This run uses the IHP SG13G2 PDK with a modified .lib file. The gates' delay, capacitance and power values were changed, so the results differ from those of the original IHP SG13G2. The other PDK files (.lef, .gds, wire RC) are unchanged.

--- src/rtl/seg_adder_pkg.sv ---
// Shared types and default sizing for the segmented (chunk-serial) adder.
// Holds the controller state encoding and default operand/chunk widths.
// No logic lives here; the top and its chunk adder import it.
package seg_adder_pkg;

  typedef enum logic [1:0] {
    IDLE = 2'd0,
    RUN  = 2'd1,
    DONE = 2'd2
  } state_t;

  localparam int SEG_N_DEF = 32;
  localparam int SEG_W_DEF = 8;

endpackage

--- src/rtl/seg_adder_chunk_add.sv ---
// Combinational W-bit ripple-carry adder slice used once per RUN cycle.
// Latency: zero cycles (purely combinational).
// Backpressure: none; the caller registers sum and carry as needed.
module chunk_add #(
  parameter int W = 8
) (
  input  logic [W-1:0] i_a,
  input  logic [W-1:0] i_b,
  input  logic         i_c,
  output logic [W-1:0] o_sum,
  output logic         o_c,
  output logic         o_c_msb
);

  logic [W-1:0] w_p;
  logic [W-1:0] w_g;
  logic [W:0]   w_c;

  assign w_p = i_a ^ i_b;
  assign w_g = i_a & i_b;

  // Ripple the carry from bit 0 upward: c[k+1] = g[k] | p[k] & c[k].
  always_comb begin
    w_c    = '0;
    w_c[0] = i_c;
    for (int k = 0; k < W; k++) begin
      w_c[k+1] = w_g[k] | (w_p[k] & w_c[k]);
    end
  end

  assign o_sum   = w_p ^ w_c[W-1:0];
  assign o_c     = w_c[W];
  // Carry into the slice MSB; only meaningful for the top chunk's overflow.
  assign o_c_msb = w_c[W-1];

endmodule

--- src/rtl/seg_adder.sv ---
// Chunk-serial N-bit add/subtract: W bits per cycle over K=N/W cycles.
// Latency: out_valid rises K edges after the accepting edge; one result per K+2 cycles.
// Backpressure: result held in DONE until out_ready; operands accepted only in IDLE.
// Build option: define SEG_ADDER_OVF_EN to build the signed-overflow flag; otherwise ovf is tied 0.
module seg_adder
  import seg_adder_pkg::*;
#(
  parameter int N = SEG_N_DEF,
  parameter int W = SEG_W_DEF
) (
  input  logic         clk,
  input  logic         rst_n,
  input  logic         in_valid,
  output logic         in_ready,
  input  logic [N-1:0] a,
  input  logic [N-1:0] b,
  input  logic         c_in,
  input  logic         sub,
  output logic         out_valid,
  input  logic         out_ready,
  output logic [N-1:0] s,
  output logic         c_out,
  output logic         ovf
);

  localparam int  K      = (W >= 1) ? (N / W) : 1;
  localparam int  IW     = (K > 1) ? $clog2(K) : 1;
  localparam bit  CFG_OK = (W >= 1) && (W <= N) && ((N % ((W >= 1) ? W : 1)) == 0);

  // Refuse to elaborate a width combination that does not split evenly.
  generate
    if (!CFG_OK) begin : g_bad_cfg
      $error("seg_adder: require 1 <= W <= N and N %% W == 0");
    end
  endgenerate

  state_t        r_state;
  logic [N-1:0]  r_a;
  logic [N-1:0]  r_b;
  logic          r_carry;
  logic [IW-1:0] r_idx;
  logic [N-1:0]  r_s;
  logic          r_c_out;

  logic [W-1:0]  w_a_chunk;
  logic [W-1:0]  w_b_chunk;
  logic [W-1:0]  w_sum;
  logic          w_c;
  logic          w_last;

  assign w_a_chunk = r_a[r_idx*W +: W];
  assign w_b_chunk = r_b[r_idx*W +: W];
  assign w_last    = (r_idx == IW'(K - 1));

`ifdef SEG_ADDER_OVF_EN
  logic w_c_msb;
  logic r_ovf;
`else
  logic w_unused_c_msb;
`endif

  chunk_add #(.W(W)) u_chunk_add (
    .i_a     (w_a_chunk),
    .i_b     (w_b_chunk),
    .i_c     (r_carry),
    .o_sum   (w_sum),
    .o_c     (w_c),
`ifdef SEG_ADDER_OVF_EN
    .o_c_msb (w_c_msb)
`else
    .o_c_msb (w_unused_c_msb)
`endif
  );

  // Controller: capture operands in IDLE, add one chunk per RUN cycle, hold result in DONE.
  always_ff @(posedge clk or negedge rst_n) begin
    if (!rst_n) begin
      r_state <= IDLE;
      r_a     <= '0;
      r_b     <= '0;
      r_carry <= 1'b0;
      r_idx   <= '0;
      r_s     <= '0;
      r_c_out <= 1'b0;
`ifdef SEG_ADDER_OVF_EN
      r_ovf   <= 1'b0;
`endif
    end else begin
      case (r_state)
        IDLE: begin
          if (in_valid) begin
            // Subtraction is a + ~b + 1: invert b now, seed the carry with 1.
            r_a     <= a;
            r_b     <= sub ? ~b : b;
            r_carry <= sub ? 1'b1 : c_in;
            r_idx   <= '0;
            r_state <= RUN;
          end
        end
        RUN: begin
          r_s[r_idx*W +: W] <= w_sum;
          r_carry           <= w_c;
          r_idx             <= r_idx + 1'b1;
          if (w_last) begin
            r_c_out <= w_c;
`ifdef SEG_ADDER_OVF_EN
            r_ovf   <= w_c_msb ^ w_c;
`endif
            r_state <= DONE;
          end
        end
        DONE: begin
          // The pop edge only returns to IDLE; the next accept is a cycle later.
          if (out_ready) begin
            r_state <= IDLE;
          end
        end
        default: begin
          r_state <= IDLE;
        end
      endcase
    end
  end

  assign in_ready  = (r_state == IDLE);
  assign out_valid = (r_state == DONE);
  assign s         = r_s;
  assign c_out     = r_c_out;
`ifdef SEG_ADDER_OVF_EN
  assign ovf       = r_ovf;
`else
  assign ovf       = 1'b0;
`endif

endmodule

--- config.mk ---
export PLATFORM = ihp-sg13g2
export DESIGN_NAME = seg_adder
export DESIGN_NICKNAME = d
export VERILOG_FILES = /design/src/rtl/seg_adder_pkg.sv /design/src/rtl/seg_adder_chunk_add.sv /design/src/rtl/seg_adder.sv
export SDC_FILE = /design/constraint.sdc
export NUM_CORES = 1
export LEC_CHECK = 0
export ABC_AREA = 1
export BUFFER_PORTS_ARGS = -buffer_cell sg13g2_buf_4
export CORE_AREA = 35 35 209 212
export DETAILED_ROUTE_END_ITERATION = 8
export DIE_AREA = 0 0 244 247
export LIB_FILES = /design/modified/sg13g2_stdcell_typ_1p20V_25C.lib
export PLACE_DENSITY = 0.55
export SYNTH_ARGS = -nofsm -noshare
export SYNTH_HDL_FRONTEND = slang
export SYNTH_SLANG_ARGS = --single-unit
--- constraint.sdc ---
create_clock -name clk -period 5.4 [get_ports clk]
set_input_delay 1.08 -clock clk [delete_from_list [all_inputs] [get_ports clk]]
set_output_delay 1.08 -clock clk [all_outputs]
set_load 0.005 [all_outputs]
--- ihp-sg13g2_excerpts/config.mk ---
# Some lines of ihp-sg13g2/config.mk
# A value set with ?= is a default, which the design's own settings replace.
export DONT_USE_CELLS += \
sg13g2_lgcp_1 \
sg13g2_sighold \
sg13g2_slgcp_1 \
sg13g2_dfrbp_2
export IO_PLACER_V ?= Metal2
export IO_PLACER_H ?= Metal3
export MIN_ROUTING_LAYER    ?= Metal2
export MAX_ROUTING_LAYER    ?= Metal5
--- ihp-sg13g2_excerpts/tech.lef ---
# Some lines of ihp-sg13g2/lef/sg13g2_tech.lef
LAYER Metal1
  TYPE ROUTING ;
  DIRECTION HORIZONTAL ;
  PITCH 0.42 ;
  WIDTH 0.16 ;
END Metal1
LAYER Metal2
  TYPE ROUTING ;
  DIRECTION VERTICAL ;
  PITCH 0.48 ;
  WIDTH 0.20 ;
END Metal2
LAYER Metal3
  TYPE ROUTING ;
  DIRECTION HORIZONTAL ;
  PITCH 0.42 ;
  WIDTH 0.20 ;
END Metal3
LAYER Metal4
  TYPE ROUTING ;
  DIRECTION VERTICAL ;
  PITCH 0.48 ;
  WIDTH 0.20 ;
END Metal4
LAYER Metal5
  TYPE ROUTING ;
  DIRECTION HORIZONTAL ;
  PITCH 0.42 ;
  WIDTH 0.20 ;
END Metal5
# Some lines of ihp-sg13g2/lef/sg13g2_stdcell.lef
SITE CoreSite
  CLASS CORE ;
  SIZE 0.48 BY 3.78 ;
END CoreSite
--- ihp-sg13g2_excerpts/setRC.tcl ---
# Some lines of ihp-sg13g2/setRC.tcl
# kohm/um and pF/um, for estimates until the routed wires are extracted.
set_layer_rc -layer Metal2 -resistance 2.53519E-03 -capacitance 1.69121E-04
set_layer_rc -layer Metal3 -resistance 1.54329E-03 -capacitance 1.82832E-04
set_layer_rc -layer Metal4 -resistance 6.31424E-04 -capacitance 1.66454E-04
set_layer_rc -layer Metal5 -resistance 6.84051E-04 -capacitance 8.57431E-05
set_wire_rc -signal -resistance 2.07259E-03 -capacitance 1.73072E-04
set_wire_rc -clock -resistance 2.48603E-03 -capacitance 1.44812E-04
--- ihp-sg13g2_excerpts/modified/cells.lib ---
/* modified .lib: these are not the original PDK's values */
/* An excerpt, not the whole library; the values are the modified ones that the flow read. It holds,
   for a selection of cell families, the type with the most instances after synthesis of the first
   run. It also covers part of the worst setup path after layout of the first run. Delay tables are
   given for some arcs of that path, cut to the rows and columns near its slews and loads. The other
   tables are samples, cut to their first index points. Everything else is left out. */
/* /design/modified/sg13g2_stdcell_typ_1p20V_25C.lib (modified) */
library (sg13g2_stdcell_typ_1p20V_25C) {
  delay_model : table_lookup;
  capacitive_load_unit (1,pf);
  leakage_power_unit : "1pW";
  time_unit : "1ns";
  voltage_unit : "1V";
  input_threshold_pct_fall : 50;
  input_threshold_pct_rise : 50;
  nom_voltage : 1.2;
  output_threshold_pct_fall : 50;
  output_threshold_pct_rise : 50;
  slew_lower_threshold_pct_fall : 20;
  slew_lower_threshold_pct_rise : 20;
  slew_upper_threshold_pct_fall : 80;
  slew_upper_threshold_pct_rise : 80;
  power_lut_template (POWER_7x7ds1) {
    variable_1 : input_transition_time;
    variable_2 : total_output_net_capacitance;
  }
  lu_table_template (TIMING_DELAY_7x7ds1) {
    variable_1 : input_net_transition;
    variable_2 : total_output_net_capacitance;
  }
  power_lut_template (passive_POWER_7x1ds1) {
    variable_1 : input_transition_time;
  }
  cell (sg13g2_a21oi_1) {
    area : 9.072;
    cell_leakage_power : 147.675;
    pin (Y) {
      direction : "output";
      function : "!((A1*A2)+B1)";
      max_capacitance : 0.3;
      timing () {
        related_pin : "A1";
        timing_sense : negative_unate;
        timing_type : combinational;
        cell_fall (TIMING_DELAY_7x7ds1) {
          index_1 ("0.174, 0.3294");
          index_2 ("0.001, 0.0234");
          values ( \
            "0.0955529, 0.23456", \
            "0.123338, 0.298927" \
          );
        }
      }
    }
    pin (A1) {
      direction : "input";
      capacitance : 0.00271253;
    }
    pin (A2) {
      direction : "input";
      capacitance : 0.00274454;
    }
    pin (B1) {
      direction : "input";
      capacitance : 0.00259046;
    }
  }
  cell (sg13g2_and2_1) {
    area : 9.072;
    cell_leakage_power : 194.03;
    pin (X) {
      direction : "output";
      function : "(A*B)";
      max_capacitance : 0.3;
      timing () {
        related_pin : "A";
        timing_sense : positive_unate;
        timing_type : combinational;
        cell_fall (TIMING_DELAY_7x7ds1) {
          index_1 ("0.0186, 0.0966");
          index_2 ("0.001, 0.0234, 0.039");
          values ( \
            "0.0513063, 0.102191, 0.133972", \
            "0.0818431, 0.133997, 0.165906" \
          );
        }
      }
    }
    pin (A) {
      direction : "input";
      capacitance : 0.00256799;
    }
    pin (B) {
      direction : "input";
      capacitance : 0.00256148;
    }
  }
  cell (sg13g2_buf_1) {
    area : 7.2576;
    cell_leakage_power : 136.793;
    pin (X) {
      direction : "output";
      function : "A";
      max_capacitance : 0.3;
      timing () {
        related_pin : "A";
        timing_sense : positive_unate;
        timing_type : combinational;
        cell_rise (TIMING_DELAY_7x7ds1) {
          index_1 ("0.0186, 0.0966, 0.174, 0.3294, 0.6408");
          index_2 ("0.0234, 0.039, 0.0648, 0.108");
          values ( \
            "0.185657, 0.255815, 0.371619, 0.56506", \
            "0.240257, 0.310529, 0.426151, 0.619889", \
            "0.274954, 0.345092, 0.460909, 0.654388", \
            "0.326353, 0.396359, 0.511653, 0.704905", \
            "0.400903, 0.470308, 0.585456, 0.777989" \
          );
        }
      }
    }
    pin (A) {
      direction : "input";
      capacitance : 0.00307821;
    }
  }
  cell (sg13g2_dfrbpq_1) {
    area : 48.9888;
    cell_leakage_power : 633.04;
    pin (Q) {
      direction : "output";
      function : "IQ";
      max_capacitance : 0.3;
      timing () {
        related_pin : "CLK";
        timing_sense : non_unate;
        timing_type : rising_edge;
        cell_rise (TIMING_DELAY_7x7ds1) {
          index_1 ("0.0186, 0.0966");
          index_2 ("0.001, 0.0234");
          values ( \
            "0.171943, 0.243712", \
            "0.213271, 0.285672" \
          );
        }
      }
    }
    pin (CLK) {
      direction : "input";
      capacitance : 0.00321283;
      internal_power () {
        rise_power (passive_POWER_7x1ds1) {
          index_1 ("0.0186, 0.0966, 0.174");
          values ( \
            "0.0186691, 0.0180162, 0.0180609" \
          );
        }
      }
    }
    pin (D) {
      direction : "input";
      capacitance : 0.00164676;
    }
    pin (RESET_B) {
      direction : "input";
      capacitance : 0.00590053;
    }
    ff (IQ,IQN) {
      clear : "RESET_B'";
      clocked_on : "CLK";
      next_state : "D";
    }
  }
  cell (sg13g2_inv_1) {
    area : 5.4432;
    cell_leakage_power : 100.805;
    pin (Y) {
      direction : "output";
      function : "!(A)";
      max_capacitance : 0.3;
    }
    pin (A) {
      direction : "input";
      capacitance : 0.00395708;
    }
  }
  cell (sg13g2_inv_8) {
    area : 18.144;
    pin (Y) {
      direction : "output";
      function : "!(A)";
      max_capacitance : 2.4;
      timing () {
        related_pin : "A";
        timing_sense : negative_unate;
        timing_type : combinational;
        cell_fall (TIMING_DELAY_7x7ds1) {
          index_1 ("0.3294, 0.6408, 1.263");
          index_2 ("0.001, 0.1872, 0.312");
          values ( \
            "0.0848698, 0.356597, 0.45808", \
            "0.107366, 0.488615, 0.625977", \
            "0.1371, 0.671238, 0.867905" \
          );
        }
      }
    }
    pin (A) {
      direction : "input";
      capacitance : 0.030982;
    }
  }
  cell (sg13g2_mux2_1) {
    area : 18.144;
    cell_leakage_power : 330.094;
    pin (X) {
      direction : "output";
      function : "(!S*A0)+(S*A1)";
      max_capacitance : 0.3;
      timing () {
        related_pin : "A0";
        timing_sense : positive_unate;
        timing_type : combinational;
        cell_rise (TIMING_DELAY_7x7ds1) {
          index_1 ("0.0186, 0.0966");
          index_2 ("0.001, 0.0234, 0.039");
          values ( \
            "0.0863164, 0.163473, 0.211971", \
            "0.125117, 0.202637, 0.251241" \
          );
        }
      }
      internal_power () {
        related_pin : "S";
        rise_power (POWER_7x7ds1) {
          index_1 ("0.0186, 0.0966, 0.174");
          index_2 ("0.001, 0.0234, 0.039");
          values ( \
            "0.00934907, 0.00974109, 0.00976942", \
            "0.00925499, 0.00962713, 0.00968728", \
            "0.00922286, 0.00952207, 0.00958552" \
          );
        }
      }
    }
    pin (A0) {
      direction : "input";
      capacitance : 0.00291958;
    }
    pin (A1) {
      direction : "input";
      capacitance : 0.00302884;
    }
    pin (S) {
      direction : "input";
      capacitance : 0.00530283;
    }
  }
  cell (sg13g2_nand2_1) {
    area : 7.2576;
    cell_leakage_power : 77.9958;
    pin (Y) {
      direction : "output";
      function : "!(A*B)";
      max_capacitance : 0.3;
      internal_power () {
        related_pin : "B";
        rise_power (POWER_7x7ds1) {
          index_1 ("0.0186, 0.0966, 0.174");
          index_2 ("0.001, 0.0234");
          values ( \
            "0.00239769, 0.00257904", \
            "0.00221017, 0.00241171", \
            "0.00235317, 0.00233591" \
          );
        }
      }
    }
    pin (A) {
      direction : "input";
      capacitance : 0.00297251;
    }
    pin (B) {
      direction : "input";
      capacitance : 0.00306746;
    }
  }
  cell (sg13g2_nand2b_1) {
    area : 9.072;
    pin (Y) {
      direction : "output";
      function : "!(!A_N*B)";
      max_capacitance : 0.3;
      timing () {
        related_pin : "B";
        timing_sense : negative_unate;
        timing_type : combinational;
        cell_rise (TIMING_DELAY_7x7ds1) {
          index_1 ("0.0186, 0.0966");
          index_2 ("0.001, 0.0234");
          values ( \
            "0.0251104, 0.0868677", \
            "0.0502456, 0.128475" \
          );
        }
      }
    }
    pin (A_N) {
      direction : "input";
      capacitance : 0.00230945;
    }
    pin (B) {
      direction : "input";
      capacitance : 0.00311613;
    }
  }
  cell (sg13g2_nor2_1) {
    area : 7.2576;
    cell_leakage_power : 96.1913;
    pin (Y) {
      direction : "output";
      function : "!(A+B)";
      max_capacitance : 0.3;
    }
    pin (A) {
      direction : "input";
      capacitance : 0.00377044;
    }
    pin (B) {
      direction : "input";
      capacitance : 0.00361963;
    }
  }
  cell (sg13g2_nor2_2) {
    area : 10.8864;
    pin (Y) {
      direction : "output";
      function : "!(A+B)";
      max_capacitance : 0.3;
      timing () {
        related_pin : "B";
        timing_sense : negative_unate;
        timing_type : combinational;
        cell_rise (TIMING_DELAY_7x7ds1) {
          index_1 ("0.0186, 0.0966, 0.174, 0.3294");
          index_2 ("0.0234, 0.039, 0.0648");
          values ( \
            "0.166853, 0.243558, 0.369198", \
            "0.223847, 0.302274, 0.428795", \
            "0.27151, 0.356874, 0.486879", \
            "0.344395, 0.448034, 0.595175" \
          );
        }
      }
    }
    pin (A) {
      direction : "input";
      capacitance : 0.00719612;
    }
    pin (B) {
      direction : "input";
      capacitance : 0.00694936;
    }
  }
  cell (sg13g2_o21ai_1) {
    area : 9.072;
    cell_leakage_power : 119.042;
    pin (Y) {
      direction : "output";
      function : "!((A1+A2)*B1)";
      max_capacitance : 0.3;
      timing () {
        related_pin : "A1";
        timing_sense : negative_unate;
        timing_type : combinational;
        cell_rise (TIMING_DELAY_7x7ds1) {
          index_1 ("0.0186, 0.0966");
          index_2 ("0.001, 0.0234, 0.039");
          values ( \
            "0.0748625, 0.250462, 0.370702", \
            "0.10679, 0.286756, 0.407313" \
          );
        }
      }
    }
    pin (A1) {
      direction : "input";
      capacitance : 0.00397843;
    }
    pin (A2) {
      direction : "input";
      capacitance : 0.00394191;
    }
    pin (B1) {
      direction : "input";
      capacitance : 0.00378736;
    }
  }
  cell (sg13g2_or2_1) {
    area : 9.072;
    cell_leakage_power : 189.577;
    pin (X) {
      direction : "output";
      function : "(A+B)";
      max_capacitance : 0.3;
      timing () {
        related_pin : "A";
        timing_sense : positive_unate;
        timing_type : combinational;
        cell_rise (TIMING_DELAY_7x7ds1) {
          index_1 ("0.0186, 0.0966, 0.174");
          index_2 ("0.001, 0.0234, 0.039");
          values ( \
            "0.0535484, 0.116224, 0.157485", \
            "0.0888539, 0.152027, 0.193338", \
            "0.111622, 0.175621, 0.216894" \
          );
        }
      }
    }
    pin (A) {
      direction : "input";
      capacitance : 0.00320937;
    }
    pin (B) {
      direction : "input";
      capacitance : 0.00298626;
    }
  }
  cell (sg13g2_tielo) {
    area : 7.2576;
    cell_leakage_power : 92.5568;
    pin (L_LO) {
      direction : "output";
      function : "0";
    }
  }
  cell (sg13g2_xnor2_1) {
    area : 14.5152;
    cell_leakage_power : 327.209;
    pin (Y) {
      direction : "output";
      function : "!(A^B)";
      max_capacitance : 0.3;
      timing () {
        related_pin : "B";
        timing_sense : non_unate;
        timing_type : combinational;
        cell_rise (TIMING_DELAY_7x7ds1) {
          index_1 ("0.0186, 0.0966");
          index_2 ("0.001, 0.0234");
          values ( \
            "0.0749526, 0.286534", \
            "0.119948, 0.343795" \
          );
        }
      }
    }
    pin (A) {
      direction : "input";
      capacitance : 0.00579044;
    }
    pin (B) {
      direction : "input";
      capacitance : 0.00524096;
    }
  }
}
Results with the modified .lib:
* Word-level counts from Yosys, hierarchy flattened
Cells that the tools add are included.
W data, S select, Z words.
** Word-level totals
- Flip-flop bits (word level) :: 102
- Bits in latches :: 0
- Memory bits (writable) :: 0
- Memory bits (read-only) :: 0
- Bits of input ports :: 70
- Memories kept :: 0
** Cells by class
- Add/sub/neg operators :: 2
- Multiply operators :: 0
- Div/mod/pow operators :: 0
- $lt $le $gt $ge :: 0
- Equal/unequal tests :: 6
- Shifts and indexed selects :: 4
- Muxes and demuxes :: 11
- Bitwise operators :: 20
- Reductions and logical operators :: 6
** Operators by type and width (number)
- $shiftx A32 B6 Y8 :: 2
- $neg A5 Y34 :: 1
- $shift A8 B34 Y32 const A :: 1
- $shiftx A8 B34 Y32 :: 1
- $bwmux W32 :: 1
- $mux W32 :: 1
- $not A32 Y32 :: 1
- $xor A8 B8 Y8 :: 2
- $and A1 B1 Y1 :: 8
- $and A8 B8 Y8 :: 1
- $mux W2 :: 4
- $or A1 B1 Y1 :: 8
- $pmux W2 S3 :: 1
- $reduce_and A2 Y1 :: 3
- $eq A2 B2 Y1 const B :: 2
- $ne A2 B2 Y1 const B :: 2
- $pmux W2 S2 :: 1
- $reduce_and A3 Y1 :: 1
- $add A2 B1 Y2 const B :: 1
- $eq A2 B1 Y1 const B :: 1
- $logic_not A2 Y1 :: 1
- $mux W1 :: 2
- $ne A2 B1 Y1 const B :: 1
- $pmux W1 S2 :: 1
- $reduce_bool A2 Y1 :: 1

* Logic depth before layout (Yosys ltp)
Gate-level depths: netlist of the first run.
- Word-level depth :: 19
- Mapped depth :: 25

* Modules after synthesis
A second synthesis of the first run with hierarchy kept.
** Second synthesis, totals
- Cells, all modules :: 469
- Area, all modules :: 8782.6 sq um
** Modules (own cells, without submodules)
- seg_adder :: times used 1, cells each 424, area an instance 8305.5 sq um, seq. area each 4996.9 sq um
- chunk_add :: times used 1, cells each 45, area an instance 477.2 sq um, seq. area each 0.0 sq um

* Worst setup path after synthesis of the first run
No wires, ideal clock.
- Path type :: in2reg
- Start point :: input in_valid
- End point :: register r_b[10]
- Arrival time :: 2189 ps
- Required time :: 5251 ps
- Setup slack :: 3062 ps
- Stages :: 5
- Path buffers :: 3
- Path through :: nand2_1 -> buf_1 -> buf_1 -> buf_1 -> o21ai_1
** Between the ends
- Word-level cells in the longest chain between the ends :: 1
** Ends and longest elaborated chain
- from (decl) :: line seg_adder.sv:13 : input logic in_valid,
- $reduce_and A2 Y1 (no source line)
- to (signal assigned) :: line seg_adder.sv:94 : r_b <= sub ? ~b : b;
- to (decl) :: line seg_adder.sv:39 : logic [N-1:0] r_b;
No other way between the ends.
A chain may end at the register's enable or synchronous reset.

* Final worst setup path of the first run
- Start point :: register r_idx[0]
- End point :: register r_s[6] (netlist: s[6])
** Between the ends
- Word-level cells in the longest chain between the ends :: 19
** Ends and longest elaborated chain
- from (decl) :: line seg_adder.sv:41 : logic [IW-1:0] r_idx;
- from (signal assigned) :: line seg_adder.sv:103 : r_idx <= r_idx + 1'b1;
- $shiftx A32 B6 Y8 (on tied branches) :: line seg_adder.sv:51, seg_adder.sv:52
- $xor A8 B8 Y8 :: line seg_adder_chunk_add.sv:19 : assign w_p = i_a ^ i_b;
- $and A1 B1 Y1 :: line seg_adder_chunk_add.sv:27 : w_c[k+1] = w_g[k] | (w_p[k] & w_c[k]);
- $or A1 B1 Y1 :: line seg_adder_chunk_add.sv:27
- $and A1 B1 Y1 :: line seg_adder_chunk_add.sv:27
- $or A1 B1 Y1 :: line seg_adder_chunk_add.sv:27
- $and A1 B1 Y1 :: line seg_adder_chunk_add.sv:27
- $or A1 B1 Y1 :: line seg_adder_chunk_add.sv:27
- (+3 left out)
- $or A1 B1 Y1 :: line seg_adder_chunk_add.sv:27
- $and A1 B1 Y1 :: line seg_adder_chunk_add.sv:27
- $or A1 B1 Y1 :: line seg_adder_chunk_add.sv:27
- $and A1 B1 Y1 :: line seg_adder_chunk_add.sv:27
- $or A1 B1 Y1 :: line seg_adder_chunk_add.sv:27
- $xor A8 B8 Y8 :: line seg_adder_chunk_add.sv:31 : assign o_sum = w_p ^ w_c[W-1:0];
- $shiftx A8 B34 Y32 :: line seg_adder.sv:101 : r_s[r_idx*W +: W] <= w_sum;
- $bwmux W32 * :: line seg_adder.sv:101
- to (signal, indexed assignment) :: line seg_adder.sv:101
- to (decl) :: line seg_adder.sv:42 : logic [N-1:0] r_s;
Every way passes the cells marked *; elsewhere a longest branch is shown, timed or not.

* Cells and area after synthesis of the first run, for the excerpt's cell types
** Cells by type
- dfrbpq_1 :: number 102, total area 4996.9 sq um
- nand2_1 :: number 96, total area 696.7 sq um
- mux2_1 :: number 40, total area 725.8 sq um
- xnor2_1 :: number 37, total area 537.1 sq um
- o21ai_1 :: number 35, total area 317.5 sq um
- a21oi_1 :: number 29, total area 263.1 sq um
- nor2_1 :: number 29, total area 210.5 sq um
- buf_1 :: number 16, total area 116.1 sq um
- and2_1 :: number 6, total area 54.4 sq um
- nor2_2 :: number 5, total area 54.4 sq um
- nand2b_1 :: number 5, total area 45.4 sq um
- inv_1 :: number 5, total area 27.2 sq um
- inv_8 :: number 2, total area 36.3 sq um
- or2_1 :: number 1, total area 9.1 sq um
- tielo :: number 1, total area 7.3 sq um
- other types (12) :: number 60, total area 792.1 sq um
- all cells :: number 469, total area 8889.8 sq um

* Worst setup path after layout of the first run, arc by arc
Extracted parasitics: loads include the wires, and delays are computed at the effective capacitance, not at the whole load.
** Start of the path
- Path type :: reg2reg
- Launch clock arrival :: 0.6026 ns
** Arcs
- dfrbpq_1 :: arc CLK to Q, edges rise to rise, wire delay to the input 0.0000 ns, input transition 0.0620 ns, fanout 3, output load 0.0128 pF, arc delay 0.2328 ns
- buf_1 :: arc A to X, edges rise to rise, wire delay to the input 0.0001 ns, input transition 0.0668 ns, fanout 8, output load 0.0723 pF, arc delay 0.4379 ns
- inv_8 :: arc A to Y, edges rise to fall, wire delay to the input 0.0013 ns, input transition 0.4788 ns, fanout 6, output load 0.0317 pF, arc delay 0.1491 ns
- nor2_2 :: arc B to Y, edges fall to rise, wire delay to the input 0.0003 ns, input transition 0.1254 ns, fanout 8, output load 0.0532 pF, arc delay 0.3921 ns
- buf_1 :: arc A to X, edges rise to rise, wire delay to the input 0.0017 ns, input transition 0.4115 ns, fanout 8, output load 0.0452 pF, arc delay 0.4432 ns
- nand2_1 :: arc A to Y, edges rise to fall, wire delay to the input 0.0005 ns, input transition 0.3061 ns, fanout 1, output load 0.0038 pF, arc delay 0.0978 ns
- and2_1 :: arc A to X, edges fall to fall, wire delay to the input 0.0000 ns, input transition 0.0748 ns, fanout 1, output load 0.0036 pF, arc delay 0.0793 ns
- nand2b_1 :: arc B to Y, edges fall to rise, wire delay to the input 0.0000 ns, input transition 0.0230 ns, fanout 3, output load 0.0116 pF, arc delay 0.0561 ns
- nand2b_1 :: arc A_N to Y, edges rise to rise, wire delay to the input 0.0001 ns, input transition 0.0572 ns, fanout 1, output load 0.0037 pF, arc delay 0.0736 ns
- nand2_1 :: arc B to Y, edges rise to fall, wire delay to the input 0.0000 ns, input transition 0.0324 ns, fanout 2, output load 0.0109 pF, arc delay 0.0784 ns
- nand2_1 :: arc B to Y, edges fall to rise, wire delay to the input 0.0001 ns, input transition 0.0712 ns, fanout 1, output load 0.0042 pF, arc delay 0.0525 ns
- nand2_1 :: arc A to Y, edges rise to fall, wire delay to the input 0.0000 ns, input transition 0.0385 ns, fanout 2, output load 0.0110 pF, arc delay 0.0768 ns
- nand2_1 :: arc A to Y, edges fall to rise, wire delay to the input 0.0001 ns, input transition 0.0715 ns, fanout 1, output load 0.0040 pF, arc delay 0.0456 ns
- nand2_1 :: arc A to Y, edges rise to fall, wire delay to the input 0.0000 ns, input transition 0.0518 ns, fanout 2, output load 0.0093 pF, arc delay 0.0746 ns
- nand2_1 :: arc A to Y, edges fall to rise, wire delay to the input 0.0000 ns, input transition 0.0647 ns, fanout 1, output load 0.0065 pF, arc delay 0.0517 ns
- nand2_2 :: arc A to Y, edges rise to fall, wire delay to the input 0.0000 ns, input transition 0.0573 ns, fanout 2, output load 0.0139 pF, arc delay 0.0665 ns
- nand2_2 :: arc A to Y, edges fall to rise, wire delay to the input 0.0002 ns, input transition 0.0549 ns, fanout 1, output load 0.0066 pF, arc delay 0.0370 ns
- nand2_2 :: arc A to Y, edges rise to fall, wire delay to the input 0.0000 ns, input transition 0.0490 ns, fanout 2, output load 0.0138 pF, arc delay 0.0636 ns
- nand2_2 :: arc A to Y, edges fall to rise, wire delay to the input 0.0002 ns, input transition 0.0535 ns, fanout 1, output load 0.0065 pF, arc delay 0.0365 ns
- nand2_2 :: arc A to Y, edges rise to fall, wire delay to the input 0.0000 ns, input transition 0.0490 ns, fanout 2, output load 0.0145 pF, arc delay 0.0652 ns
- xnor2_1 :: arc B to Y, edges fall to rise, wire delay to the input 0.0003 ns, input transition 0.0554 ns, fanout 4, output load 0.0175 pF, arc delay 0.2561 ns
- a21oi_1 :: arc A1 to Y, edges rise to fall, wire delay to the input 0.0003 ns, input transition 0.2850 ns, fanout 1, output load 0.0036 pF, arc delay 0.1349 ns
** End of the path
- Arrival time :: 3.6093 ns
- Required time :: 5.8654 ns
- Setup slack :: 2.2561 ns

Results with the modified .lib:
==> flow_metrics.env, run 1 <==
export IMPL_cts_htree_levels=4
export IMPL_yosysWarnings=1
export IMPL_hold_fails_final_rpt=0
export IMPL_period_minus_slack_ns=3.14
export IMPL_synth_ff_latch_count=102
export IMPL_cts_root_buf="sg13g2_buf_8"
export IMPL_place_detailed_instances=589
export IMPL_fin_worst_skew_ns=0.0174
export IMPL_tapCellCount=0
export IMPL_rows=46
export IMPL_grt_use_metal4_pct=0
export IMPL_floorplan_die_height_um=247
export IMPL_ant_nets=0
export IMPL_cts_hold_buffers=0
export IMPL_boundaryPins=106
export IMPL_synth_distinct_cells=27
export IMPL_max_slew_violation_total_from_the_final_report=0
export IMPL_cp_data_required_time_ns=5.87
export IMPL_run_status="complete, but fails checks"
export IMPL_cts_repair_resize_count=0
export IMPL_final_critical_path_setup_slack_ns=2.26
export IMPL_finalNonFillerCells=616
export IMPL_nNetsFinal=678
export IMPL_first_global_vias=4003
export IMPL_clk_insertion_delay_late_ns=0.61
export IMPL_grt_first_pass_wirelength_um=29800
export IMPL_grt_busiest_layer="Metal2"
export IMPL_route_detailed_wl_per_inst_um=33.1
export IMPL_fp_dieW_um=244
export IMPL_total_leakage_power_nw=1970
export IMPL_worstSetupStartpointType="register"
export IMPL_drc_errors=0
export IMPL_grt_total_usage_pct=4.53
export IMPL_failed_checks="max-fanout violations"
export IMPL_hold_path_class="register to register"
export IMPL_irDropWorstVdd_mv=2.69
export IMPL_placeableCoreArea_um2=30200
export IMPL_seq_area_frac_synth_pct=56.2
export IMPL_final_cell_area_um2=11200
export IMPL_timing_final_crit_share_pct=58.2
export IMPL_multiInputGateArea_um2=3430
export IMPL_power_per_cell_area_nw_per_um2=451
export IMPL_post_synthesis_net_count=539
export IMPL_floorplan_initialDensity_pct=29.4
export IMPL_clk_transition_reported_paths_ns=0.06
export IMPL_dr_first_iter_drc_count=101
export IMPL_post_synth_instance_area_um2=8890
export IMPL_cts_tree="built"
export IMPL_slew_headroom_pct=80.9
export IMPL_placedInstanceArea_um2=10300
export IMPL_place_port_buffers=104
export IMPL_post_synth_top_count_cell="sg13g2_dfrbpq_1"
export IMPL_final_seq_area_um2=5000
export IMPL_vias_per_cell=5.85
export IMPL_report_final_setup_viol=0
export IMPL_final_hold_worst_slack_ns=0.329
export IMPL_areaGrowthSynthToFinish_pct=25.7
export IMPL_critical_path_peak_fanout=8
export IMPL_timing_max_cap_violations=0
export IMPL_inserted_diodes=0
export IMPL_drive_gt1_share_pct=23.5
export IMPL_grt_max_degree=17
export IMPL_yosysTopAreaCell="sg13g2_dfrbpq_1"
export IMPL_timing_setup_critical_path_class="register to register"
export IMPL_route_final_wire_length_um=20400
export IMPL_timing_worst_slew_pin_value_ns=0.479
export IMPL_synth_commonest_cells="sg13g2_dfrbpq_1, sg13g2_nand2_1, sg13g2_mux2_1, sg13g2_xnor2_1, sg13g2_o21ai_1"
export IMPL_cts_root_to_sink_buffers=2
export IMPL_max_fanout_violation_count=1
export IMPL_max_freq_mhz=318
export IMPL_avgSynthCellArea_um2=19.0
export IMPL_top_cells_by_area_in_the_synthesized_netlist="sg13g2_dfrbpq_1, sg13g2_mux2_1, sg13g2_nand2_1"
export IMPL_globalplace_congestion=0.540
export IMPL_grt_use_metal2_pct=10.4
export IMPL_cts_repair_timing_setup_buffer_count=0
export IMPL_firstDrtPassIters=4
export IMPL_post_dp_hpwl_um=16800
export IMPL_nFillCells=1899
export IMPL_synthCells=469
export IMPL_setup_tns_final_ns=0
export IMPL_antenna_found_initial=0
export IMPL_synth_top_cell_area_share_pct=56.2
export IMPL_setup_worst_path_end_class="register"
export IMPL_synth_main_ff_cell="sg13g2_dfrbpq_1"
export IMPL_cts_buffers_inserted=17
export IMPL_grt_overflow=0
export IMPL_rsz0062_at_grt="false"
export IMPL_globalRoutemetal3Util_pct=7.93
export IMPL_preCtsSetupSlack_ns=2.22
export IMPL_area_enclosed_by_the_die_boundary_um2=60300
export IMPL_detailroute_via_count=3604
export IMPL_worst_path_arrival_time_ns=3.61
export IMPL_cts_sinks=102
layer usage:
metal,vias up,wire [um]
Metal1,1930,-
Metal2,1654,10700
Metal3,20,9660
Metal4,0,60
Metal5,-,0
metrics by stage:
stage / utilization (%) / power, mW
floorplan: - / 3.71
global placement: 34.2 / 4.14
detailed placement: 34.2 / 4.17
CTS: 37.0 / 5.09
global route: 37.0 / 5.28
finish: 37.0 / 5.04
worst max-delay path: stages (launching register included):
cell             delay (ns)
sg13g2_dfrbpq_1        0.23
sg13g2_buf_1           0.44
sg13g2_inv_8           0.15
sg13g2_nor2_2          0.39
sg13g2_buf_1           0.44
sg13g2_nand2_1         0.10
sg13g2_and2_1          0.08
sg13g2_nand2b_1        0.06
sg13g2_nand2b_1        0.07
sg13g2_nand2_1         0.08
sg13g2_nand2_1         0.05
sg13g2_nand2_1         0.08
sg13g2_nand2_1         0.05
sg13g2_nand2_1         0.07
sg13g2_nand2_1         0.05
sg13g2_nand2_2         0.07
sg13g2_nand2_2         0.04
sg13g2_nand2_2         0.06
sg13g2_nand2_2         0.04
sg13g2_nand2_2         0.07
sg13g2_xnor2_1         0.26
sg13g2_a21oi_1         0.13
layout by cell type, fill, tap and decap left out, types with 2 or more instances in the layout:
cell | Yosys | layout
sg13g2_a22oi_1 | 20 | 20
sg13g2_buf_4 | 7 | 104
sg13g2_nand2b_1 | 5 | 5
sg13g2_xnor2_1 | 37 | 37
sg13g2_inv_8 | 2 | 2
sg13g2_dfrbpq_1 | 102 | 102
sg13g2_buf_1 | 16 | 45
sg13g2_mux2_1 | 40 | 40
sg13g2_a21oi_1 | 29 | 29
sg13g2_nand4_1 | 2 | 2
sg13g2_nand3_1 | 8 | 8
sg13g2_nand2_2 | 7 | 7
sg13g2_buf_16 | 2 | 16
sg13g2_nor2_2 | 5 | 5
sg13g2_o21ai_1 | 35 | 35
sg13g2_nor2_1 | 29 | 29
sg13g2_xor2_1 | 7 | 7
sg13g2_inv_1 | 5 | 5
sg13g2_nand2_1 | 96 | 96
sg13g2_buf_2 | 1 | 10
sg13g2_and2_1 | 6 | 6
cell type report:
type	instances	area share [%]
clock buffers	27	7.52
inverters	7	0.568
repair buffers	149	16.4
flip-flops and latches	102	44.7
multi-input cells	330	30.7
tie cells	1	0.0649
cell families after synthesis:
group,after synthesis,synth area share (%)
AND/OR/NAND/NOR,162,14.3
flip-flops,102,56.2
AO/OA/AOI/OAI,84,8.97
XOR/XNOR,44,7.18
multiplexers,40,8.16
buffers and inverters,36,5.08
other,1,0.0816
final timing paths:
check / startpoint / endpoint / slack [ns] / cells past startpoint
worst max-delay path: r_idx[0] / s[6] / 2.26 / 21
worst min-delay path: r_b[19] / r_b[19] / 0.33 / 2
worst max register to register: r_idx[0] / s[6] / 2.26 / 21
worst min register to register: r_b[19] / r_b[19] / 0.33 / 2
max in group asynchronous: rst_n / r_a[28] / 3.18 / 4
min in group asynchronous: rst_n / s[18] / 0.75 / 1
report_power, final:
part | internal [mW] | switching, mW | total, mW
sequential | 2.59 | 0.155 | 2.75
combinational | 0.703 | 0.654 | 1.36
clock | 0.670 | 0.265 | 0.937
registers in the layout, indices dropped and copies added, names as in the netlist:
signal / count
c_out: 1
r_a: 32
r_carry: 1
r_b: 32
r_state: 2
r_idx: 2
s: 32
(Power assumes the default switching activity.)
==> run 2: changes to the inputs <==
- clock period: 5.4 -> 3.28 ns (I/O delays scaled with it)
Results with the modified .lib:
==> flow_metrics.env, run 2 (synthesized netlist as in run 1, its figures left out) <==
export IMPL_rows=46
export IMPL_worst_path_arrival_time_ns=3.07
export IMPL_globalplace_congestion=0.539
export IMPL_clk_insertion_delay_late_ns=0.61
export IMPL_route_detailed_wl_per_inst_um=33.6
export IMPL_critPathBufInv=3
export IMPL_max_freq_mhz=383
export IMPL_finalNonFillerCells=623
export IMPL_clk_transition_reported_paths_ns=0.06
export IMPL_mostFrequentLayoutCell="sg13g2_buf_4"
export IMPL_irDropWorstVdd_mv=6.32
export IMPL_max_slew_violation_total_from_the_final_report=0
export IMPL_grt_use_metal4_pct=0
export IMPL_placeableCoreArea_um2=30200
export IMPL_cts_buffers_inserted=17
export IMPL_cts_repair_timing_setup_buffer_count=0
export IMPL_firstDrtPassIters=4
export IMPL_total_leakage_power_nw=1970
export IMPL_grt_total_usage_pct=4.65
export IMPL_mostFrequentLayoutCells="sg13g2_buf_4, sg13g2_dfrbpq_1, sg13g2_nand2_1, sg13g2_buf_1, sg13g2_mux2_1"
export IMPL_antenna_found_initial=0
export IMPL_hold_path_class="primary input to register"
export IMPL_report_final_setup_viol=0
export IMPL_place_detailed_instances=596
export IMPL_fp_dieW_um=244
export IMPL_slew_headroom_pct=81.9
export IMPL_dr_first_iter_drc_count=168
export IMPL_nFillCells=1886
export IMPL_worstSetupStartpointType="register"
export IMPL_grt_busiest_layer="Metal2"
export IMPL_crit_chain="inv_8, nor2_2, buf_1, buf_1, a22oi_1, nand2_1, xor2_1, nand2_2, nand2_2, nand2_2, nand2_2, xnor2_1, a21oi_1"
export IMPL_timing_setup_critical_path_class="register to register"
export IMPL_cts_sinks=102
export IMPL_critical_path_slowest_cell="sg13g2_dfrbpq_1"
export IMPL_ant_nets=0
export IMPL_cp_data_required_time_ns=3.74
export IMPL_drc_errors=0
export IMPL_power_per_cell_area_nw_per_um2=742
export IMPL_timing_worst_slew_pin_value_ns=0.454
export IMPL_period_minus_slack_ns=2.61
export IMPL_setup_tns_final_ns=0
export IMPL_first_global_vias=4077
export IMPL_route_final_wire_length_um=20900
export IMPL_timing_final_crit_share_pct=79.6
export IMPL_boundaryPins=106
export IMPL_run_status="complete, but fails checks"
export IMPL_delay_contributed_by_the_slowest_stage_of_the_critical_path_ns=0.41
export IMPL_detailroute_wirelength_metal3_um=10300
export IMPL_detailroute_via_count=3670
export IMPL_floorplan_die_height_um=247
export IMPL_timing_max_cap_violations=0
export IMPL_area_enclosed_by_the_die_boundary_um2=60300
export IMPL_critical_path_peak_fanout=8
export IMPL_nNetsFinal=685
export IMPL_tapCellCount=0
export IMPL_worst_path_most_repeated_cell="sg13g2_nand2_2"
export IMPL_rsz0062_at_grt="false"
export IMPL_wl_metal4_um=201
export IMPL_grt_overflow=0
export IMPL_post_route_metal2_wirelength_um=10400
export IMPL_cts_root_to_sink_buffers=2
export IMPL_drive_gt1_share_pct=23.3
export IMPL_crit_family="buffers and inverters"
export IMPL_hold_fails_final_rpt=0
export IMPL_fin_worst_skew_ns=0.0151
export IMPL_cts_hold_buffers=0
export IMPL_floorplan_initialDensity_pct=29.4
export IMPL_inserted_diodes=0
export IMPL_place_port_buffers=104
export IMPL_setup_worst_path_end_class="register"
export IMPL_areaGrowthSynthToFinish_pct=26.3
export IMPL_globalRoutemetal3Util_pct=8.31
export IMPL_cts_repair_resize_count=0
export IMPL_grt_use_metal2_pct=10.4
export IMPL_cts_root_buf="sg13g2_buf_8"
export IMPL_failed_checks="max-fanout violations"
export IMPL_grt_first_pass_wirelength_um=30700
export IMPL_grt_max_degree=17
export IMPL_max_fanout_violation_count=1
export IMPL_post_dp_hpwl_um=17300
export IMPL_vias_per_cell=5.89
export IMPL_cts_tree="built"
export IMPL_cts_htree_levels=4
run 2: per-stage QoR:
stage | setup slack (ns) | instance area (um^2) | total power [mW] | hold WS, ns | util [%]
after floorplan | 1.30 | 8890 | 6.12 | 0.296 | -
after global placement | 0.750 | 10400 | 6.85 | 0.308 | 34.4
after detailed placement | 0.634 | 10400 | 6.89 | 0.312 | 34.4
after CTS | 0.630 | 11200 | 8.41 | 0.258 | 37.2
after global routing | 0.435 | 11200 | 8.71 | 0.220 | 37.2
final | 0.669 | 11200 | 8.33 | 0.287 | 37.2
run 2: final cells by class:
type                            count  area, um^2  share of cell area [%]
Clock buffer                       27         840                    7.48
Multi-Input combinational cell    330        3430                    30.6
Sequential cell                   102        5000                    44.5
Inverter                            7        63.5                   0.566
Timing Repair Buffer              156        1890                    16.8
Tie cell                            1        7.26                  0.0646
run 2: routing by layer:
| metal | part of all wire (%) | up-vias |
|---|---|---|
| Metal1 | - | 1945 |
| Metal2 | 50 | 1686 |
| Metal3 | 49 | 39 |
| Metal4 | 0.96 | 0 |
| Metal5 | 0 | - |
run 2: power by group:
part	switching, mW	internal [mW]
Clock	0.439	1.10
Combinational	1.08	1.17
Sequential	0.269	4.27
Total	1.79	6.54
run 2: path summary, 6_finish.rpt:
check | slack, ns | cells past startpoint | endpoint | start
max in group asynchronous | 1.89 | 3 | r_b[24] | rst_n
setup reg to reg | 0.67 | 13 | s[22] | r_idx[1]
hold / removal | 0.29 | 2 | r_a[20] | a[20]
hold reg to reg | 0.33 | 2 | r_b[11] | r_b[11]
setup / recovery | 0.67 | 13 | s[22] | r_idx[1]
min in group asynchronous | 0.37 | 1 | r_b[8] | rst_n
==> run 3: changes to the inputs <==
- ABC_AREA: 1 -> 0
- CORE_AREA: 35 35 209 212 -> 35 35 218 221
- DIE_AREA: 0 0 244 247 -> 0 0 253 256
- clock period: 3.28 -> 2.7 ns (I/O delays scaled with it)
Results with the modified .lib:
==> flow_metrics.env, run 3 <==
export IMPL_max_fanout_violation_count=1
export IMPL_clk_insertion_delay_late_ns=0.62
export IMPL_floorplan_initialDensity_pct=29.7
export IMPL_post_synth_instance_area_um2=9840
export IMPL_cp_data_required_time_ns=3.19
export IMPL_grt_busiest_layer="Metal2"
export IMPL_report_final_setup_viol=0
export IMPL_yosysWarnings=1
export IMPL_setup_worst_path_end_class="register"
export IMPL_firstDrtPassIters=4
export IMPL_cts_htree_levels=4
export IMPL_rsz0062_at_grt="false"
export IMPL_synth_distinct_cells=32
export IMPL_fin_worst_skew_ns=0.0265
export IMPL_place_port_buffers=104
export IMPL_timing_max_cap_violations=0
export IMPL_delay_contributed_by_the_slowest_stage_of_the_critical_path_ns=0.37
export IMPL_cts_repair_resize_count=0
export IMPL_boundaryPins=106
export IMPL_inserted_diodes=0
export IMPL_worstSetupStartpointType="register"
export IMPL_slew_headroom_pct=77.9
export IMPL_route_final_wire_length_um=22500
export IMPL_avgSynthCellArea_um2=19.8
export IMPL_grt_overflow=0
export IMPL_globalRoutemetal3Util_pct=8.00
export IMPL_critical_path_peak_fanout=8
export IMPL_cts_root_to_sink_buffers=2
export IMPL_cts_repair_timing_setup_buffer_count=0
export IMPL_detailroute_via_count=4077
export IMPL_rows=48
export IMPL_worst_path_arrival_time_ns=2.96
export IMPL_crit_family="buffers and inverters"
export IMPL_max_slew_violation_total_from_the_final_report=0
export IMPL_synthCells=498
export IMPL_cts_tree="built"
export IMPL_timing_setup_critical_path_class="register to register"
export IMPL_synth_commonest_cells="sg13g2_dfrbpq_1, sg13g2_mux2_1, sg13g2_nand2_1, sg13g2_o21ai_1, sg13g2_xnor2_1"
export IMPL_timing_worst_slew_pin_value_ns=0.555
export IMPL_critical_path_slowest_cell="sg13g2_buf_2"
export IMPL_nNetsFinal=717
export IMPL_mostFrequentLayoutCells="sg13g2_buf_4, sg13g2_dfrbpq_1, sg13g2_buf_1, sg13g2_mux2_1, sg13g2_nand2_1"
export IMPL_clk_transition_reported_paths_ns=0.06
export IMPL_worst_path_most_repeated_cell="sg13g2_buf_1"
export IMPL_run_status="complete, but fails checks"
export IMPL_area_enclosed_by_the_die_boundary_um2=64800
export IMPL_nFillCells=2068
export IMPL_grt_first_pass_wirelength_um=33200
export IMPL_timing_final_crit_share_pct=91.5
export IMPL_setup_tns_final_ns=0
export IMPL_synth_ff_latch_count=102
export IMPL_ant_nets=0
export IMPL_synth_main_ff_cell="sg13g2_dfrbpq_1"
export IMPL_grt_use_metal4_pct=0
export IMPL_hold_fails_final_rpt=0
export IMPL_drc_errors=0
export IMPL_vias_per_cell=6.22
export IMPL_grt_total_usage_pct=4.63
export IMPL_tapCellCount=0
export IMPL_post_synth_top_count_cell="sg13g2_dfrbpq_1"
export IMPL_hold_path_class="primary input to register"
export IMPL_period_minus_slack_ns=2.47
export IMPL_fp_dieW_um=253
export IMPL_antenna_found_initial=0
export IMPL_yosysTopAreaCell="sg13g2_dfrbpq_1"
export IMPL_first_global_vias=4345
export IMPL_mostFrequentLayoutCell="sg13g2_buf_4"
export IMPL_seq_area_frac_synth_pct=50.8
export IMPL_cts_sinks=102
export IMPL_top_cells_by_area_in_the_synthesized_netlist="sg13g2_dfrbpq_1, sg13g2_mux2_1, sg13g2_xnor2_1"
export IMPL_drive_gt1_share_pct=22.6
export IMPL_post_dp_hpwl_um=19000
export IMPL_grt_use_metal2_pct=10.8
export IMPL_cts_hold_buffers=0
export IMPL_cts_buffers_inserted=17
export IMPL_dr_first_iter_drc_count=132
export IMPL_max_freq_mhz=405
export IMPL_grt_max_degree=17
export IMPL_placeableCoreArea_um2=33200
export IMPL_crit_chain="buf_2, buf_1, mux4_1, nand2_1, o21ai_1, buf_1, or4_1, nand4_1"
export IMPL_failed_checks="max-fanout violations"
export IMPL_areaGrowthSynthToFinish_pct=25.0
export IMPL_cts_root_buf="sg13g2_buf_8"
export IMPL_post_synthesis_net_count=568
export IMPL_globalplace_congestion=0.532
export IMPL_critPathBufInv=3
export IMPL_synth_top_cell_area_share_pct=50.8
export IMPL_floorplan_die_height_um=256
export IMPL_route_detailed_wl_per_inst_um=34.3
==> run 3: cell types whose count changed after synthesis, moves of 15 or more <==
cell,delta
sg13g2_nand2_1,-46
sg13g2_mux4_1,+16
sg13g2_nand3_1,+18
sg13g2_a21oi_1,-25
sg13g2_nor3_1,+15
==> run 3: worst paths after layout <==
path / depth (start not counted) / slack, ns / to / from
setup / recovery: 8 / 0.23 / s[23] / r_idx[0]
hold / removal: 2 / 0.16 / r_a[10] / a[10]
setup reg to reg: 8 / 0.23 / s[23] / r_idx[0]
hold reg to reg: 2 / 0.32 / r_b[8] / r_b[8]
max in group asynchronous: 3 / 1.61 / r_a[6] / rst_n
min in group asynchronous: 1 / 0.24 / r_idx[1] / rst_n
==> run 3: worst register-to-register path, stage delays in order (launching register included) <==
cell             delay (ns)
sg13g2_dfrbpq_1        0.36
sg13g2_buf_2           0.37
sg13g2_buf_1           0.27
sg13g2_mux4_1          0.25
sg13g2_nand2_1         0.16
sg13g2_o21ai_1         0.33
sg13g2_buf_1           0.38
sg13g2_or4_1           0.17
sg13g2_nand4_1         0.08
==> run 3: stage by stage <==
step	hold WS [ns]	instance area [um^2]	util (%)	worst slack (ns)	cells
2_1_floorplan	0.291	9840	-	0.678	498
3_3_place_gp	0.305	11500	34.5	0.305	627
3_5_place_dp	0.308	11500	34.5	0.229	628
4_1_cts	0.136	12300	37.1	0.206	655
5_1_grt	0.0868	12300	37.1	0.0558	655
6_report	0.164	12300	37.1	0.229	655
==> run 3: layer usage <==
layer | routed length [um] | vias up
Metal3 | 10700 | 64
Metal4 | 261 | 0
Metal1 | - | 2166
Metal5 | 0 | -
Metal2 | 11600 | 1847
==> run 3: cell type report <==
type | instances | area (um^2) | area share (%)
timing repair buffer | 173 | 2080 | 16.9
inverter | 4 | 21.8 | 0.177
tie | 1 | 7.26 | 0.0590
sequential | 102 | 5000 | 40.6
clock buffer | 27 | 840 | 6.83
multi-input combinational | 348 | 4360 | 35.4
==> run 3: cell families (layout without fill, tap and decap cells) <==
group	Yosys count	after routing	synth area share, %
xor+xnor	46	46	6.79
other cells	1	1	0.0738
flops	102	102	50.8
mux	70	70	16.2
compound gates	69	69	6.93
simple gates	163	163	14.4
buf+inv	47	204	4.87
Power of run 3 is not shown: default switching activity piles up to over one toggle a cycle in this logic, so the estimate is an artifact.
